--- config.mk ---
export PLATFORM = ihp-sg13g2
export DESIGN_NAME = zigzag_normalizer_mc
export DESIGN_NICKNAME = d
export VERILOG_FILES = /design/src/rtl/zigzag_normalizer_mc.sv
export SDC_FILE = /design/constraint.sdc
export NUM_CORES = 1
export LEC_CHECK = 0
export BUFFER_PORTS_ARGS = -buffer_cell sg13g2_buf_4
export CAP_MARGIN = 20
export CORE_MARGIN = 20
export CORE_UTILIZATION = 35
export CTS_CLUSTER_DIAMETER = 100
export DETAILED_ROUTE_END_ITERATION = 6
export GPL_TIMING_DRIVEN = 1
export PLACE_DENSITY = 0.51
export SYNTH_ARGS = -nofsm -noshare
export SYNTH_HDL_FRONTEND = slang
export SYNTH_SLANG_ARGS = --single-unit
--- constraint.sdc ---
create_clock -name clk_i -period 1.7 [get_ports clk_i]
set_input_delay 0.085 -clock clk_i [delete_from_list [all_inputs] [get_ports clk_i]]
set_output_delay 0.085 -clock clk_i [all_outputs]
set_load 0.01 [all_outputs]
--- src/rtl/zigzag_normalizer_mc.sv ---
// zigzag_normalizer_mc: turns Huffman (run, coefficient) symbols into 64 zigzag-ordered
// coefficients per 8x8 block. Each coefficient is tagged with its row, column and channel.
// The block also handles per-channel DC prediction, ZRL, restart clearing and overrun.
module zigzag_normalizer_mc #(
    parameter int VERI_BIT     = 12,
    parameter int RUN_BIT      = 4,
    parameter int KANAL_SAYISI = 3,
    parameter int KANAL_BIT    = 2
) (
    input  logic                 clk_i,
    input  logic                 rstn_i,
    input  logic [RUN_BIT-1:0]   hd_run_i,
    input  logic [VERI_BIT-1:0]  hd_veri_i,
    input  logic [KANAL_BIT-1:0] hd_kanal_i,
    input  logic                 hd_gecerli_i,
    output logic                 hd_hazir_o,
    input  logic                 yeniden_i,
    output logic [VERI_BIT-1:0]  ct_veri_o,
    output logic [2:0]           ct_row_o,
    output logic [2:0]           ct_col_o,
    output logic [KANAL_BIT-1:0] ct_kanal_o,
    output logic                 ct_gecerli_o,
    output logic                 ct_blok_son_o,
    input  logic                 ct_hazir_i,
    output logic                 hata_o
);
    typedef enum logic [1:0] {BEKLE, SIFIR, DEGER, DOLDUR} state_t;

    // Zigzag index -> raster position {row, col}
    localparam logic [5:0] ZZ_TABLE [64] = '{
        6'd0,  6'd1,  6'd8,  6'd16, 6'd9,  6'd2,  6'd3,  6'd10,
        6'd17, 6'd24, 6'd32, 6'd25, 6'd18, 6'd11, 6'd4,  6'd5,
        6'd12, 6'd19, 6'd26, 6'd33, 6'd40, 6'd48, 6'd41, 6'd34,
        6'd27, 6'd20, 6'd13, 6'd6,  6'd7,  6'd14, 6'd21, 6'd28,
        6'd35, 6'd42, 6'd49, 6'd56, 6'd57, 6'd50, 6'd43, 6'd36,
        6'd29, 6'd22, 6'd15, 6'd23, 6'd30, 6'd37, 6'd44, 6'd51,
        6'd58, 6'd59, 6'd52, 6'd45, 6'd38, 6'd31, 6'd39, 6'd46,
        6'd53, 6'd60, 6'd61, 6'd54, 6'd47, 6'd55, 6'd62, 6'd63
    };
    localparam logic [KANAL_BIT-1:0] KANAL_MAX = KANAL_BIT'(KANAL_SAYISI - 1);
    localparam logic [RUN_BIT-1:0]   RUN_ZRL   = '1;
    localparam logic [RUN_BIT-1:0]   RUN_ONE   = RUN_BIT'(1);
    localparam logic [RUN_BIT:0]     CNT_ONE   = (RUN_BIT+1)'(1);

    state_t               r_state;
    logic [5:0]           r_k;
    logic [RUN_BIT:0]     r_zeros;
    logic                 r_zrl;
    logic [VERI_BIT-1:0]  r_val;
    logic [VERI_BIT-1:0]  r_pred [KANAL_SAYISI];
    logic [VERI_BIT-1:0]  r_ct_veri;
    logic [2:0]           r_ct_row;
    logic [2:0]           r_ct_col;
    logic [KANAL_BIT-1:0] r_ct_kanal;
    logic                 r_ct_gecerli;
    logic                 r_ct_blok_son;
    logic                 r_hata;

    logic                 w_out_free;
    logic                 w_hazir;
    logic                 w_emit;
    logic                 w_dc;
    logic                 w_kanal_ok;
    logic [KANAL_BIT-1:0] w_kanal_sel;
    logic [VERI_BIT-1:0]  w_dc_base;
    logic [VERI_BIT-1:0]  w_dc_new;
    logic [5:0]           w_zz;
    logic                 w_last;
    logic                 w_is_zrl;

    assign w_out_free  = !r_ct_gecerli || ct_hazir_i;
    assign w_hazir     = rstn_i && (r_state == BEKLE) && w_out_free;
    assign w_emit      = w_out_free && ((r_state != BEKLE) || hd_gecerli_i);
    assign w_dc        = hd_gecerli_i && w_hazir && (r_k == 6'd0);
    assign w_kanal_ok  = (hd_kanal_i <= KANAL_MAX);
    assign w_kanal_sel = w_kanal_ok ? hd_kanal_i : '0;
    assign w_dc_base   = yeniden_i ? '0 : r_pred[w_kanal_sel];
    assign w_dc_new    = w_dc_base + hd_veri_i;
    assign w_zz        = ZZ_TABLE[r_k];
    assign w_last      = (r_k == 6'd63);
    assign w_is_zrl    = (hd_run_i == RUN_ZRL) && (hd_veri_i == '0);

    // DC predictors: a restart clears them all, and a DC symbol updates its channel's predictor
    always_ff @(posedge clk_i or negedge rstn_i) begin
        if (!rstn_i) begin
            for (int c = 0; c < KANAL_SAYISI; c++) r_pred[c] <= '0;
        end else begin
            if (yeniden_i) begin
                for (int c = 0; c < KANAL_SAYISI; c++) r_pred[c] <= '0;
            end
            if (w_dc) r_pred[w_kanal_sel] <= w_dc_new;
        end
    end

    // Expansion FSM: loads one coefficient into the output register whenever it is free
    always_ff @(posedge clk_i or negedge rstn_i) begin
        if (!rstn_i) begin
            r_state       <= BEKLE;
            r_k           <= '0;
            r_zeros       <= '0;
            r_zrl         <= 1'b0;
            r_val         <= '0;
            r_ct_veri     <= '0;
            r_ct_row      <= '0;
            r_ct_col      <= '0;
            r_ct_kanal    <= '0;
            r_ct_gecerli  <= 1'b0;
            r_ct_blok_son <= 1'b0;
            r_hata        <= 1'b0;
        end else if (w_emit) begin
            r_ct_gecerli  <= 1'b1;
            r_ct_row      <= w_zz[5:3];
            r_ct_col      <= w_zz[2:0];
            r_ct_blok_son <= w_last;
            r_k           <= r_k + 6'd1;
            unique case (r_state)
                BEKLE: begin
                    if (r_k == 6'd0) begin
                        r_ct_veri  <= w_dc_new;
                        r_ct_kanal <= hd_kanal_i;
                        if (!w_kanal_ok) r_hata <= 1'b1;
                    end else if (hd_run_i == '0) begin
                        r_ct_veri <= hd_veri_i;
                        if ((hd_veri_i == '0) && !w_last) r_state <= DOLDUR;
                    end else begin
                        r_ct_veri <= '0;
                        if (w_last) begin
                            r_hata <= 1'b1;
                        end else begin
                            r_zrl   <= w_is_zrl;
                            r_val   <= hd_veri_i;
                            r_zeros <= w_is_zrl ? {1'b0, hd_run_i} : ({1'b0, hd_run_i} - CNT_ONE);
                            r_state <= (w_is_zrl || (hd_run_i != RUN_ONE)) ? SIFIR : DEGER;
                        end
                    end
                end
                SIFIR: begin
                    r_ct_veri <= '0;
                    r_zeros   <= r_zeros - CNT_ONE;
                    if (w_last) begin
                        r_state <= BEKLE;
                        if ((r_zeros != CNT_ONE) || !r_zrl) r_hata <= 1'b1;
                    end else if (r_zeros == CNT_ONE) begin
                        r_state <= r_zrl ? BEKLE : DEGER;
                    end
                end
                DEGER: begin
                    r_ct_veri <= r_val;
                    r_state   <= BEKLE;
                end
                DOLDUR: begin
                    r_ct_veri <= '0;
                    if (w_last) r_state <= BEKLE;
                end
            endcase
        end else if (ct_hazir_i) begin
            r_ct_gecerli <= 1'b0;
        end
    end

    assign hd_hazir_o    = w_hazir;
    assign ct_veri_o     = r_ct_veri;
    assign ct_row_o      = r_ct_row;
    assign ct_col_o      = r_ct_col;
    assign ct_kanal_o    = r_ct_kanal;
    assign ct_gecerli_o  = r_ct_gecerli;
    assign ct_blok_son_o = r_ct_blok_son;
    assign hata_o        = r_hata;
endmodule

==> results of run 1 <==
[through the flow]
stage          total power, W  setup TNS (ns)  setup WS, ns
6_report              0.00821               0        0.0377
5_1_grt               0.00864          -0.469       -0.0655
4_1_cts               0.00825               0       0.00553
3_5_place_dp          0.00610           -1.15       -0.0951
3_3_place_gp          0.00606          -0.291       -0.0608
2_1_floorplan         0.00520               0       0.00565
[state kept, by name (all words and copies together), names as in the netlist]
name,cells
ct_blok_son_o,1
r_state,2
r_val,12
r_zeros,5
ct_veri_o,12
ct_gecerli_o,1
r_zrl,1
ct_kanal_o,2
r_k,6
r_pred,36
ct_col_o,3
hata_o,1
ct_row_o,3
[kinds of logic (layout without fill, tap and decap cells)]
logic type | Yosys count | count (layout) | share of synthesized area, %
multiplexers | 39 | 39 | 7.09
buffers and inverters | 93 | 233 | 7.60
flip-flops | 85 | 85 | 41.7
AO/OA/AOI/OAI | 172 | 172 | 17.5
XOR/XNOR | 30 | 30 | 4.37
AND/OR/NAND/NOR | 247 | 247 | 21.7
[timing repair]
action | in CTS | in global routing
endpoints found under the setup margin | 12 | 40
endpoints found under the hold margin | 7 | 0
gates resized for setup | 0 | 20
hold buffers | 5 | 0
pin swaps | 1 | 16
gates cloned | 0 | 0
setup buffers | 2 | 6
[worst max-delay path: cells and delay by family, from the launching register on]
| kind | cells | cell delay (ns) |
|---|---|---|
| compound gates | 5 | 0.63 |
| xor+xnor | 1 | 0.15 |
| flops | 1 | 0.19 |
| mux | 1 | 0.12 |
| simple gates | 3 | 0.45 |
[worst max path at each step]
stage	slack (ns)	to	cells past startpoint
final	0.04	r_pred[35]	10
after global routing	-0.07	r_pred[11]	10
after CTS	0.006	r_pred[11]	10
after detailed placement	-0.1	r_pred[11]	13
after global placement	-0.06	r_pred[8]	6
after floorplan	0.006	ct_veri_o[11]	14
[cell type report]
cell class | count | area (sq um) | share of cell area (%)
inverters | 27 | 147 | 1.22
repair buffers | 178 | 1820 | 15.1
clock inverters | 11 | 59.9 | 0.497
multi-input cells | 488 | 5110 | 42.4
flip-flops and latches | 85 | 4170 | 34.6
clock buffers | 17 | 749 | 6.21
[cells in the final DEF (no fill, tap or decap), types with 6 or more instances in the layout]
cell      synthesis  final
buf_2             1     11
nor2_1           37     36
buf_16            2     17
xnor2_1          24     24
dfrbpq_1         85     81
a22oi_1          23     23
and2_1            8      8
xor2_1            6      6
nor4_1            8      8
mux2_1           39     39
nor2b_1          18     17
nand3_1          55     55
inv_1            27     38
buf_1            58    108
o21ai_1          89     89
a221oi_1         18     18
nand2_1          54     52
nand4_1          10     10
nor3_1           16     12
buf_4             3     49
a21o_1           10      9
a21oi_1          31     28
nand2b_1         20     20
[power groups by stage]
stage	Sequential, W	Combinational, W	Clock [W]
finish	0.00369	0.00240	0.00212
global route	0.00374	0.00267	0.00224
CTS	0.00369	0.00241	0.00215
detailed placement	0.00371	0.00239	0
global placement	0.00370	0.00236	0
floorplan	0.00365	0.00155	0
[layer usage]
metal	vias to the layer above	track usage [%]	routed length, um
Metal1	2682	-	-
Metal2	2357	15.8	10800
Metal3	83	11.9	10600
Metal4	0	0.0403	516
Metal5	-	0	0
==> reports/metrics.sh, run 1 <==
SYN_NETS=689
STARTPOINT_OF_THE_MOST_CRITICAL_HOLD_PATH='hd_veri_i[8]'
FINISH.UTILIZATION_PCT=44.0
NUMBER_OF_CELLS_ON_THE_WORST_HOLD_PATH=3
SLOWEST_DELAY_NS=0.22
NUM_VIAS=5122
DETAILEDROUTE.FIRSTITERATIONVIOLATIONS=257
INTPOWER_W=0.00596
SYNTH.FF_LATCH_COUNT=85
SYNTHTOPCELLSBYCOUNT='o21ai_1 (89), dfrbpq_1 (85), buf_1 (58)'
CLK_ROOT_BUFFER_CELL='buf_8'
WORST_HOLD_PATH_TYPE='in2reg'
GRT_USE_TOTAL_PCT=6.84
DP_HPWL_MM=17.0
YS.WARNINGS.COUNT=1
H-TREE-DEPTH=4
MOST_REPEATED_CELL_IN_THE_GATE_LEVEL_NETLIST_AFTER_SYNTHESIS='o21ai_1'
PIN_COUNT_OF_THE_BIGGEST_NET_ENTERING_GLOBAL_ROUTING=17
ARRIVAL_WORST_ENDPOINT_NS=1.84
AVGROUTEDWIREPERCELL_UM=27.3
LAYOUT.FILLER_CELLS=1696
DESIGN_AREA_SQ_UM=12100
IOPINCOUNT=47
DIE-WIDTH_UM=209
SYNTH_TOP_CELL_AREA_SHARE_PCT=41.7
WORST_SETUP_HOLD_PATH_CLK_SLEW_NS=0.03
POWER.LEAKAGE_nW=1030
CRITPATHLAUNCHTYPE='register'
AVG_SYNTHESIZED_CELL_AREA_SQ_UM=15.0
GRT_FIRST_PASS_WIRELENGTH_MM=34.8
CRIT_PATH_END_KIND='register'
FIN_CRIT_SH_PCT=97.8
ROW_COUNT=43
CATEGORY_OF_THE_CRITICAL_SETUP_TIMING_PATH='reg2reg'
FANOUT_VIOLATIONS=1
YOSYS_MOST_USED_DFF='dfrbpq_1'
TIMING.FINAL.HOLD_VIOLATIONS=0
VIAS_PER_CELL=6.35
MAX_CAP_VIOL_COUNT=0
CLKLATENCYLATEPIN_NS=0.30
R2R_END='r_pred[35]'
SEQ_POWER_SHARE_PCT=44.9
CRIT_TOP_CELL='o21ai_1'
POWER_DENSITY_nW_PER_UM2=681
NUMBER_OF_MAX_SLEW_VIOLATIONS_IN_THE_FINAL_REPORT=0
POST_SYNTH_MAIN_AREA_CONTRIBUTORS='dfrbpq_1 (42%), o21ai_1 (8.1%), mux2_1 (7.1%)'
INITIAL_CORE_UTIL_PCT=36.4
R2R_SLACK_NS=0.04
WORSTREGTOREGCELLS=10
CTS_TREE='built'
IO_BUFFER_COUNT=46
FINAL.SETUP_SKEW_NS=0.00416
DRT_DRC_VIOLATIONS_LEFT=0
RSZ0062_AT_GRT='true'
WORST_PIN_SLEW_NS=0.442
DIEAREA_SQ_UM=43600
ANTENNADIODECOUNT=0
NETSWITCHINGFRACTION_PCT=27.4
WHS_NS=0.0180
WIRELENGTH_MM=22.0
SYNTH_TOP_AREA_CELL='dfrbpq_1'
DRIVE_GT1_SHARE_PCT=12.5
INSTANCE_COUNT_OF_THE_MAPPED_NETLIST=666
GLOBALROUTEOVERFLOWTOTAL=0
DIEHEIGHT_UM=209
OUTCOME='finished, violations left'
DRTPASS1ITERATIONS=4
MIN_DELAY_WORST_ENDPOINT='r_val[8]'
SETUP_VIOL=0
POST_DP_CELL_AREA_SQ_UM=11000
SYNTH.LIB_CELLS_USED.DISTINCT=32
AREA.GROWTH.SYNTH_TO_FINAL_PCT=20.9
ROUTE.ANTENNA.REMAINING_NETS=0
NUMBER_OF_ANTENNA_VIOLATIONS_AT_THE_FIRST_CHECK_IN_GLOBAL_ROUTING=0
PLACE_CONGESTION=0.515
COMBINATIONAL_FRACTION_OF_DESIGN_POWER_PCT=29.3
VIOLATIONS='max-fanout violations'
POST_LAYOUT_NONFILLER_INSTANCES=806
CRITICAL_PATH.STARTPOINT='r_pred[27]'
CTS_INSERTED_BUFFERS=17
PATH_CELLS='mux2_1, a22oi_1, nor3_2, or3_1, a21o_1, a21o_2, o21ai_1, and4_1, xnor2_1, o21ai_1'
TOTAL_SWITCHING_POWER_W=0.00225
VDD_DROP_MAX_mV=15.9
SYNTH.YOSYS.SEQ_AREA_SHARE_PCT=41.7
TAPS=0
VIAS_IN_THE_FIRST_GLOBAL_ROUTE=5335
WORST_R2R_STARTPOINT='r_pred[27]'
FINAL_NET_COUNT=820
SYN-CELL-AREA_SQ_UM=9980
CP.REQUIRED_NS=1.88
MAX_SLEW_MARGIN_PCT=82.4
TIMING.CRITICAL_PATH.SLOWEST_STAGE_CELL='and4_1'
CRIT_FANOUT=6
SHARE_CLK_OF_TOTAL_POWER_PCT=25.8
MAXIMUM_BUFFER_DEPTH_OF_THE_CLOCK_TREE=2
FMAX_MHz=602
CORE_AREA_SQ_UM=27400
CTS_SINKS=85
PLACE_INST=765
TIMING.FINAL.CRIT_PERIOD_NS=1.66
No activity file was read; power rests on OpenSTA's default activity.
==> run 2: changes to the inputs <==
--- a/config.mk
+++ b/config.mk
@@ -5,8 +5,9 @@
 export SDC_FILE = /design/constraint.sdc
 export NUM_CORES = 1
 export LEC_CHECK = 0
+export ABC_AREA = 1
 export BUFFER_PORTS_ARGS = -buffer_cell sg13g2_buf_4
-export CAP_MARGIN = 20
+export CORE_ASPECT_RATIO = 0.8
 export CORE_MARGIN = 20
 export CORE_UTILIZATION = 35
 export CTS_CLUSTER_DIAMETER = 100
==> reports/metrics.sh, run 2 <==
GRT_FIRST_PASS_WIRELENGTH_MM=32.5  # was 34.8 mm
TOTAL_SWITCHING_POWER_W=0.00230  # was 0.00225 W
POWER.LEAKAGE_nW=930  # was 1030 nW
POST_SYNTH_XOR_AREA_FRACTION_PCT=2.22  # was 4.37%
CRIT_FANOUT=2  # was 6
LARGEST_REGISTER_FFS=36  # unchanged
LARGEST-REGISTER='r_pred'  # unchanged
POWER_DENSITY_nW_PER_UM2=729  # was 681 nW/um^2
CATEGORY_OF_THE_CRITICAL_SETUP_TIMING_PATH='reg2reg'  # unchanged
YOSYS_MOST_USED_DFF='dfrbpq_1'  # unchanged
DRT_DRC_VIOLATIONS_LEFT=0  # unchanged
SIMPLE_GATE_SHARE_OF_THE_SYNTHESIZED_AREA_PCT=27.0  # was 21.7%
NUM_VIAS=4830  # was 5122
AREA.GROWTH.SYNTH_TO_FINAL_PCT=22.5  # was 20.9%
POST_SYNTH_MAIN_AREA_CONTRIBUTORS='dfrbpq_1 (46%), nand2_1 (9.8%), o21ai_1 (7.1%)'  # was dfrbpq_1 (42%), o21ai_1 (8.1%), mux2_1 (7.1%)
GRT_USE_TOTAL_PCT=7.04  # was 6.84%
TAPS=0  # unchanged
PLACE_CONGESTION=0.476  # was 0.515
VIAS_IN_THE_FIRST_GLOBAL_ROUTE=5126  # was 5335
POST_LAYOUT_NONFILLER_INSTANCES=813  # was 806
TIMING.FINAL.HOLD_VIOLATIONS=0  # unchanged
INITIAL_CORE_UTIL_PCT=36.2  # was 36.4%
TIMING.FINAL.CRIT_PERIOD_NS=1.62  # was 1.66 ns
PIN_COUNT_OF_THE_BIGGEST_NET_ENTERING_GLOBAL_ROUTING=17  # unchanged
PLACE_INST=776  # was 765
AVGROUTEDWIREPERCELL_UM=25.8  # was 27.3 um
DRIVE_GT1_SHARE_PCT=13.4  # was 12.5%
SYN-CELL-AREA_SQ_UM=9140  # was 9980 sq um
VDD_DROP_MAX_mV=9.70  # was 15.9 mV
RSZ0062_AT_GRT='true'  # unchanged
SYNTH_TOP_AREA_CELL='dfrbpq_1'  # unchanged
POST_DP_CELL_AREA_SQ_UM=10200  # was 11000 sq um
ANTENNADIODECOUNT=0  # unchanged
SETUP_VIOL=0  # unchanged
DESIGN_AREA_SQ_UM=11200  # was 12100 sq um
SYN_NETS=686  # was 689
WORST_PIN_SLEW_NS=0.302  # was 0.442 ns
DRTPASS1ITERATIONS=4  # unchanged
FINAL_COMMON_CELL='nand2_1'  # was buf_1
AVG_SYNTHESIZED_CELL_AREA_SQ_UM=13.8  # was 15.0 sq um
CRIT_PATH_END_KIND='register'  # unchanged
DETAILEDROUTE.FIRSTITERATIONVIOLATIONS=224  # was 257
WORST_SETUP_HOLD_PATH_CLK_SLEW_NS=0.03  # about the same
CLK_ROOT_BUFFER_CELL='buf_8'  # unchanged
ACCUMULATED_NEGATIVE_SETUP_SLACK_NS=0  # unchanged
MAX_CAP_VIOL_COUNT=0  # unchanged
SYNTH.YOSYS.SEQ_AREA_SHARE_PCT=45.6  # was 41.7%
CP.REQUIRED_NS=1.87  # was 1.88 ns
H-TREE-DEPTH=4  # unchanged
LAYOUT.CELLS.MOST_COMMON_LIST='nand2_1 (117), buf_1 (90), inv_1 (89)'  # was buf_1 (108), o21ai_1 (89), dfrbpq_1 (81)
IOPINCOUNT=47  # unchanged
CORE_AREA_SQ_UM=25200  # was 27400 sq um
CLKLATENCYLATEPIN_NS=0.30  # about the same
WIRELENGTH_MM=21.0  # was 22.0 mm
CTS_INSERTED_BUFFERS=17  # unchanged
CRITPATHLAUNCHTYPE='register'  # unchanged
NUMBER_OF_ANTENNA_VIOLATIONS_AT_THE_FIRST_CHECK_IN_GLOBAL_ROUTING=0  # unchanged
MAXIMUM_BUFFER_DEPTH_OF_THE_CLOCK_TREE=2  # unchanged
DP_HPWL_MM=16.7  # was 17.0 mm
CTS_SINKS=85  # unchanged
NUMBER_OF_MAX_SLEW_VIOLATIONS_IN_THE_FINAL_REPORT=0  # unchanged
ROW_COUNT=37  # was 43
SYNTHTOPCELLSBYCOUNT='nand2_1 (124), dfrbpq_1 (85), inv_1 (78)'  # was o21ai_1 (89), dfrbpq_1 (85), buf_1 (58)
COMBINATIONAL_FAMILY_WITH_THE_MOST_AREA_AFTER_SYNTHESIS='simple AND/OR/NAND/NOR gates'  # unchanged
FINAL_NET_COUNT=827  # was 820
VIOLATIONS='max-fanout violations'  # unchanged
FMAX_MHz=618  # was 602 MHz
SYNTH.FF_LATCH_COUNT=85  # unchanged
WORST_HOLD_PATH_TYPE='in2reg'  # unchanged
DIEHEIGHT_UM=185  # was 209 um
SYNTH_TOP_CELL_AREA_SHARE_PCT=45.6  # was 41.7%
FINAL.SETUP_SKEW_NS=0.00662  # was 0.00416 ns
YS.WARNINGS.COUNT=1  # unchanged
FINISH.UTILIZATION_PCT=44.4  # was 44.0%
SEQ_POWER_SHARE_PCT=45.4  # was 44.9%
IO_BUFFER_COUNT=46  # unchanged
COMPOUND_GATE_FRACTION_OF_SYNTH_AREA_PCT=15.9  # was 17.5%
FIN_CRIT_SH_PCT=95.2  # was 97.8%
ROUTE.ANTENNA.REMAINING_NETS=0  # unchanged
SHARE_CLK_OF_TOTAL_POWER_PCT=25.8  # about the same
COMBINATIONAL_FRACTION_OF_DESIGN_POWER_PCT=28.8  # was 29.3%
VIAS_PER_CELL=5.94  # was 6.35
INSTANCE_COUNT_OF_THE_MAPPED_NETLIST=663  # was 666
FANOUT_VIOLATIONS=1  # unchanged
MOST_REPEATED_CELL_IN_THE_GATE_LEVEL_NETLIST_AFTER_SYNTHESIS='nand2_1'  # was o21ai_1
DIE-WIDTH_UM=221  # was 209 um
CTS_TREE='built'  # unchanged
GLOBALROUTEOVERFLOWTOTAL=0  # unchanged
INTPOWER_W=0.00586  # was 0.00596 W
NETSWITCHINGFRACTION_PCT=28.2  # was 27.4%
SYNTH.MUX.AREA_FRACTION_PCT=0.218  # was 7.09%
MAX_SLEW_MARGIN_PCT=88.0  # was 82.4%
SYNTH.LIB_CELLS_USED.DISTINCT=35  # was 32
OUTCOME='finished, violations left'  # unchanged
ARRIVAL_WORST_ENDPOINT_NS=1.79  # was 1.84 ns
DIEAREA_SQ_UM=40700  # was 43600 sq um
==> run 2: cell types whose count changed after synthesis, moves of 7 or more <==
cell / before / now
nor2_1: 37 / 70
buf_1: 58 / 14
o21ai_1: 89 / 72
nand2_2: 0 / 7
nand3_1: 55 / 39
xnor2_1: 24 / 10
inv_1: 27 / 78
a21oi_1: 31 / 39
nand2_1: 54 / 124
mux2_1: 39 / 0
nor4_1: 8 / 1
a22oi_1: 23 / 15
==> run 2: cells by family (layout without fill, tap and decap cells) <==
logic type      Yosys count  count (layout)
simple gates            305             305
xor+xnor                 14              14
compound gates          146             146
buf+inv                 112             262
mux                       1               1
flops                    85              85
==> run 2: final timing paths <==
kind	start	endpoint	slack, ns	depth (start not counted)
setup / recovery	r_pred[13]	ct_veri_o[8]	0.08	17
hold / removal	hd_veri_i[3]	r_val[3]	0.03	3
setup reg to reg	r_pred[13]	ct_veri_o[8]	0.08	17
hold reg to reg	r_pred[31]	r_pred[31]	0.29	2
max in group asynchronous	rstn_i	r_zeros[4]	0.54	5
min in group asynchronous	rstn_i	r_pred[22]	0.36	2
==> run 2: critical path, cell delays in order (launching register included) <==
cell and delay, ns:
dfrbpq_1 0.19, nand3_1 0.10, nand3_1 0.07, nand2_2 0.07
nor2_2 0.08, a21oi_2 0.05, nand2_2 0.04, nand3_1 0.09
nand3_1 0.06, nand3_1 0.11, nand2_2 0.06, nand2_2 0.06
nand2_2 0.04, nand3_1 0.13, buf_1 0.11, buf_1 0.09
nand3_1 0.06, a22oi_1 0.07
==> run 2: final cells by class <==
class / instances / area [sq um]
timing repair buffer: 151 / 1530
sequential: 85 / 4170
multi-input combinational: 466 / 4200
fill: 1609 / 14000
inverter: 83 / 492
clock inverter: 11 / 59.9
clock buffer: 17 / 749
==> run 2: power by group through the flow <==
stage | logic, W | clock network, W | registers [W]
detailed placement | 0.00230 | 0 | 0.00373
global route | 0.00261 | 0.00223 | 0.00375
finish | 0.00235 | 0.00211 | 0.00370
floorplan | 0.00147 | 0 | 0.00368
global placement | 0.00230 | 0 | 0.00372
CTS | 0.00233 | 0.00215 | 0.00370
==> run 2: metal layers <==
layer | share of wire (%) | wire length [um] | vias to the layer above | GRT usage [%]
Metal1 | - | - | 2533 | -
Metal2 | 46 | 9690 | 2236 | 14.6
Metal3 | 53 | 11000 | 57 | 13.6
Metal4 | 0.94 | 196 | 4 | 0
Metal5 | 0.095 | 20 | - | 0
==> run 2: repair_timing <==
| action | 4_1_cts | 5_1_grt |
|---|---|---|
| setup buffers | 0 | 5 |
| pin swaps | 0 | 11 |
| setup endpoints to repair | 1 | 57 |
| gates resized for setup | 1 | 14 |
| hold buffers | 4 | 0 |
| endpoints found under the hold margin | 3 | 0 |
==> run 2: per-stage QoR <==
stage / hold WS, ns / power, W / setup WS, ns
global route: 0.00712 / 0.00859 / -0.0528
finish: 0.0281 / 0.00816 / 0.0822
detailed placement: 0.279 / 0.00603 / -0.0634
CTS: 0.00559 / 0.00818 / 0.0578
global placement: 0.277 / 0.00602 / -0.0241
floorplan: 0.180 / 0.00514 / 0.154
==> run 3: changes to the inputs <==
--- a/config.mk
+++ b/config.mk
@@ -13,7 +13,9 @@
 export CTS_CLUSTER_DIAMETER = 100
 export DETAILED_ROUTE_END_ITERATION = 6
 export GPL_TIMING_DRIVEN = 1
+export MAX_ROUTING_LAYER = Metal4
 export PLACE_DENSITY = 0.51
+export SLEW_MARGIN = 20
 export SYNTH_ARGS = -nofsm -noshare
 export SYNTH_HDL_FRONTEND = slang
 export SYNTH_SLANG_ARGS = --single-unit
==> reports/metrics.sh, run 3 (synthesized netlist as in run 2, its figures left out) <==
NUMBER_OF_ANTENNA_VIOLATIONS_AT_THE_FIRST_CHECK_IN_GLOBAL_ROUTING=0  # unchanged
GRT_FIRST_PASS_WIRELENGTH_MM=32.5  # about the same
LAYOUT.CELLS.MOST_COMMON_LIST='nand2_1 (117), inv_1 (89), buf_1 (89)'  # was nand2_1 (117), buf_1 (90), inv_1 (89)
IOPINCOUNT=47  # unchanged
MULTIINPUTGATEAREA_SQ_UM=4200  # unchanged
NUM_VIAS=4824  # was 4830
PATH_CELLS='nand3_1, nand3_1, nand2_2, nor2_2, a21oi_2, nand2_2, nand3_1, nand3_1, nand3_1, nand2_2, nand2_2, nand2_2, nand3_1, nand2_2, nand3_1, nand3_1, nand2_1'  # was nand3_1, nand3_1, nand2_2, nor2_2, a21oi_2, nand2_2, nand3_1, nand3_1, nand3_1, nand2_2, nand2_2, nand2_2, nand3_1, buf_1, buf_1, nand3_1, a22oi_1
DPL_WORST_SLACK_NS=-0.0634  # unchanged
METAL4_WIRELENGTH_UM=285  # was 196 um
WIRELENGTH_MM=20.9  # was 21.0 mm
CP.REQUIRED_NS=1.89  # was 1.87 ns
VIAS_PER_CELL=5.93  # was 5.94
CLK_ROOT_BUFFER_CELL='buf_8'  # unchanged
POWER.LEAKAGE_nW=929  # was 930 nW
ROW_COUNT=37  # unchanged
WORSTREGTOREGCELLS=17  # unchanged
GLOBALROUTEOVERFLOWTOTAL=0  # unchanged
NUMBER_OF_MAX_SLEW_VIOLATIONS_IN_THE_FINAL_REPORT=0  # unchanged
SETUP_VIOL=0  # unchanged
TAPS=0  # unchanged
GRTUSAGEMETAL3_PCT=13.6  # about the same
OUTCOME='finished, violations left'  # unchanged
METAL4_USAGE_PCT=0  # unchanged
WORST_PIN_SLEW_NS=0.296  # was 0.302 ns
TIMING.FINAL.CRIT_PERIOD_NS=1.59  # was 1.62 ns
ROUTE.ANTENNA.REMAINING_NETS=0  # unchanged
FINAL.SETUP_SKEW_NS=0.00859  # was 0.00662 ns
VDD_DROP_MAX_mV=9.63  # was 9.70 mV
DIEHEIGHT_UM=185  # unchanged
DIE-WIDTH_UM=221  # unchanged
VIOLATIONS='max-fanout violations'  # unchanged
FIN_CRIT_SH_PCT=93.6  # was 95.2%
WL_METAL2_MM=9.63  # was 9.69 mm
CTS_INSERTED_BUFFERS=17  # unchanged
ARRIVAL_WORST_ENDPOINT_NS=1.78  # was 1.79 ns
DIEAREA_SQ_UM=40700  # unchanged
WHS_NS=0.0321  # was 0.0281 ns
LARGEST-REGISTER='r_pred'  # unchanged
MAX_SLEW_MARGIN_PCT=88.2  # was 88.0%
H-TREE-DEPTH=4  # unchanged
WL_METAL3_MM=11.0  # about the same
CTS_TREE='built'  # unchanged
PIN_COUNT_OF_THE_BIGGEST_NET_ENTERING_GLOBAL_ROUTING=17  # unchanged
LARGEST_REGISTER_FFS=36  # unchanged
FIN_WS_NS=0.109  # was 0.0822 ns
AREA.GROWTH.SYNTH_TO_FINAL_PCT=22.6  # was 22.5%
LAYOUT.FILLER_CELLS=1608  # was 1609
WORST_SETUP_HOLD_PATH_CLK_SLEW_NS=0.03  # about the same
ANTENNADIODECOUNT=0  # unchanged
CLKLATENCYLATEPIN_NS=0.30  # about the same
TIMING.CRITICAL_PATH.SLOWEST_STAGE_CELL='dfrbpq_1'  # unchanged
KIND_OF_CELL_ADDING_THE_MOST_DELAY_TO_THE_CRITICAL_PATH='simple AND/OR/NAND/NOR gates'  # unchanged
FINAL_COMMON_CELL='nand2_1'  # unchanged
CRITPATHLAUNCHTYPE='register'  # unchanged
FANOUT_VIOLATIONS=1  # unchanged
POWER_DENSITY_nW_PER_UM2=727  # was 729 nW/um^2
WORSTPATHBUFFERINVERTERCOUNT=0  # was 2
DP_HPWL_MM=16.7  # unchanged
ACCUMULATED_NEGATIVE_SETUP_SLACK_NS=0  # unchanged
CRITICAL_PATH_CELL_COUNT=17  # unchanged
CRIT_FANOUT=4  # was 2
USE_METAL2_PCT=14.6  # about the same
GRT_USE_TOTAL_PCT=9.76  # was 7.04%
DRT_DRC_VIOLATIONS_LEFT=0  # unchanged
NUMBER_OF_CELLS_ON_THE_WORST_HOLD_PATH=3  # unchanged
IO_BUFFER_COUNT=46  # unchanged
WORST_HOLD_PATH_TYPE='in2reg'  # unchanged
MAXIMUM_BUFFER_DEPTH_OF_THE_CLOCK_TREE=2  # unchanged
CRIT_TOP_CELL='nand3_1'  # unchanged
CATEGORY_OF_THE_CRITICAL_SETUP_TIMING_PATH='reg2reg'  # unchanged
DETAILEDROUTE.FIRSTITERATIONVIOLATIONS=237  # was 224
AVGROUTEDWIREPERCELL_UM=25.8  # about the same
FMAX_MHz=628  # was 618 MHz
CRIT_PATH_END_KIND='register'  # unchanged
CTS_SINKS=85  # unchanged
INITIAL_CORE_UTIL_PCT=36.2  # unchanged
FINAL-SEQ-AREA_SQ_UM=4170  # unchanged
CORE_AREA_SQ_UM=25200  # unchanged
RSZ0062_AT_GRT='true'  # unchanged
VIAS_IN_THE_FIRST_GLOBAL_ROUTE=5176  # was 5126
PLACE_CONGESTION=0.593  # was 0.476
MAX_CAP_VIOL_COUNT=0  # unchanged
SLOWEST_DELAY_NS=0.19  # about the same
DRTPASS1ITERATIONS=4  # unchanged
DRIVE_GT1_SHARE_PCT=13.4  # unchanged
TIMING.FINAL.HOLD_VIOLATIONS=0  # unchanged
GR-MAX-USAGE-LAYER='Metal2'  # unchanged
FINAL_NET_COUNT=827  # unchanged
[run 3: where the power goes]
| part | internal (W) | switching (W) | total (W) |
|---|---|---|---|
| Combinational | 0.000959 | 0.00139 | 0.00234 |
| Sequential | 0.00347 | 0.000230 | 0.00370 |
| Clock | 0.00143 | 0.000676 | 0.00210 |
[run 3: worst reg2reg max path, stage delays in order (launching register included)]
cell,delay [ns]
dfrbpq_1,0.19
nand3_1,0.09
nand3_1,0.07
nand2_2,0.07
nor2_2,0.08
a21oi_2,0.05
nand2_2,0.04
nand3_1,0.09
nand3_1,0.06
nand3_1,0.11
nand2_2,0.06
nand2_2,0.05
nand2_2,0.04
nand3_1,0.14
nand2_2,0.06
nand3_1,0.14
nand3_1,0.08
nand2_1,0.05
[run 3: final cells by class]
cell class | count | area share [%]
clock inverter | 11 | 0.534
timing repair buffer | 151 | 13.7
inverter | 83 | 4.39
clock buffer | 17 | 6.69
multi-input combinational | 466 | 37.5
sequential | 85 | 37.2
[run 3: worst paths after layout]
kind,end,slack (ns),from
worst max-delay path,ct_veri_o[10],0.11,r_pred[13]
worst min-delay path,ct_gecerli_o,0.03,ct_hazir_i
worst max register to register,ct_veri_o[10],0.11,r_pred[13]
worst min register to register,r_pred[31],0.29,r_pred[31]
max in group asynchronous,ct_col_o[1],0.53,rstn_i
min in group asynchronous,r_pred[22],0.36,rstn_i
[run 3: what timing repair did]
action / 4_1_cts / 5_1_grt
resized for setup: 1 / 14
endpoints found under the setup margin: 1 / 57
hold endpoints to repair: 3 / 1
setup buffers: 0 / 5
hold buffers: 4 / 1
pin swaps: 0 / 12
[run 3: per-stage QoR]
step	cell area (sq um)	total power, W	util [%]	instances
after floorplan	9140	0.00514	-	663
after global placement	10200	0.00602	40.5	776
after detailed placement	10200	0.00603	40.5	776
after CTS	11100	0.00818	44.0	808
after global routing	11200	0.00859	44.4	813
final	11200	0.00815	44.4	813
[run 3: layer usage]
layer	vias up	share of wire (%)
Metal3	56	53
Metal5	-	0
Metal4	0	1.4
Metal2	2235	46
Metal1	2533	-
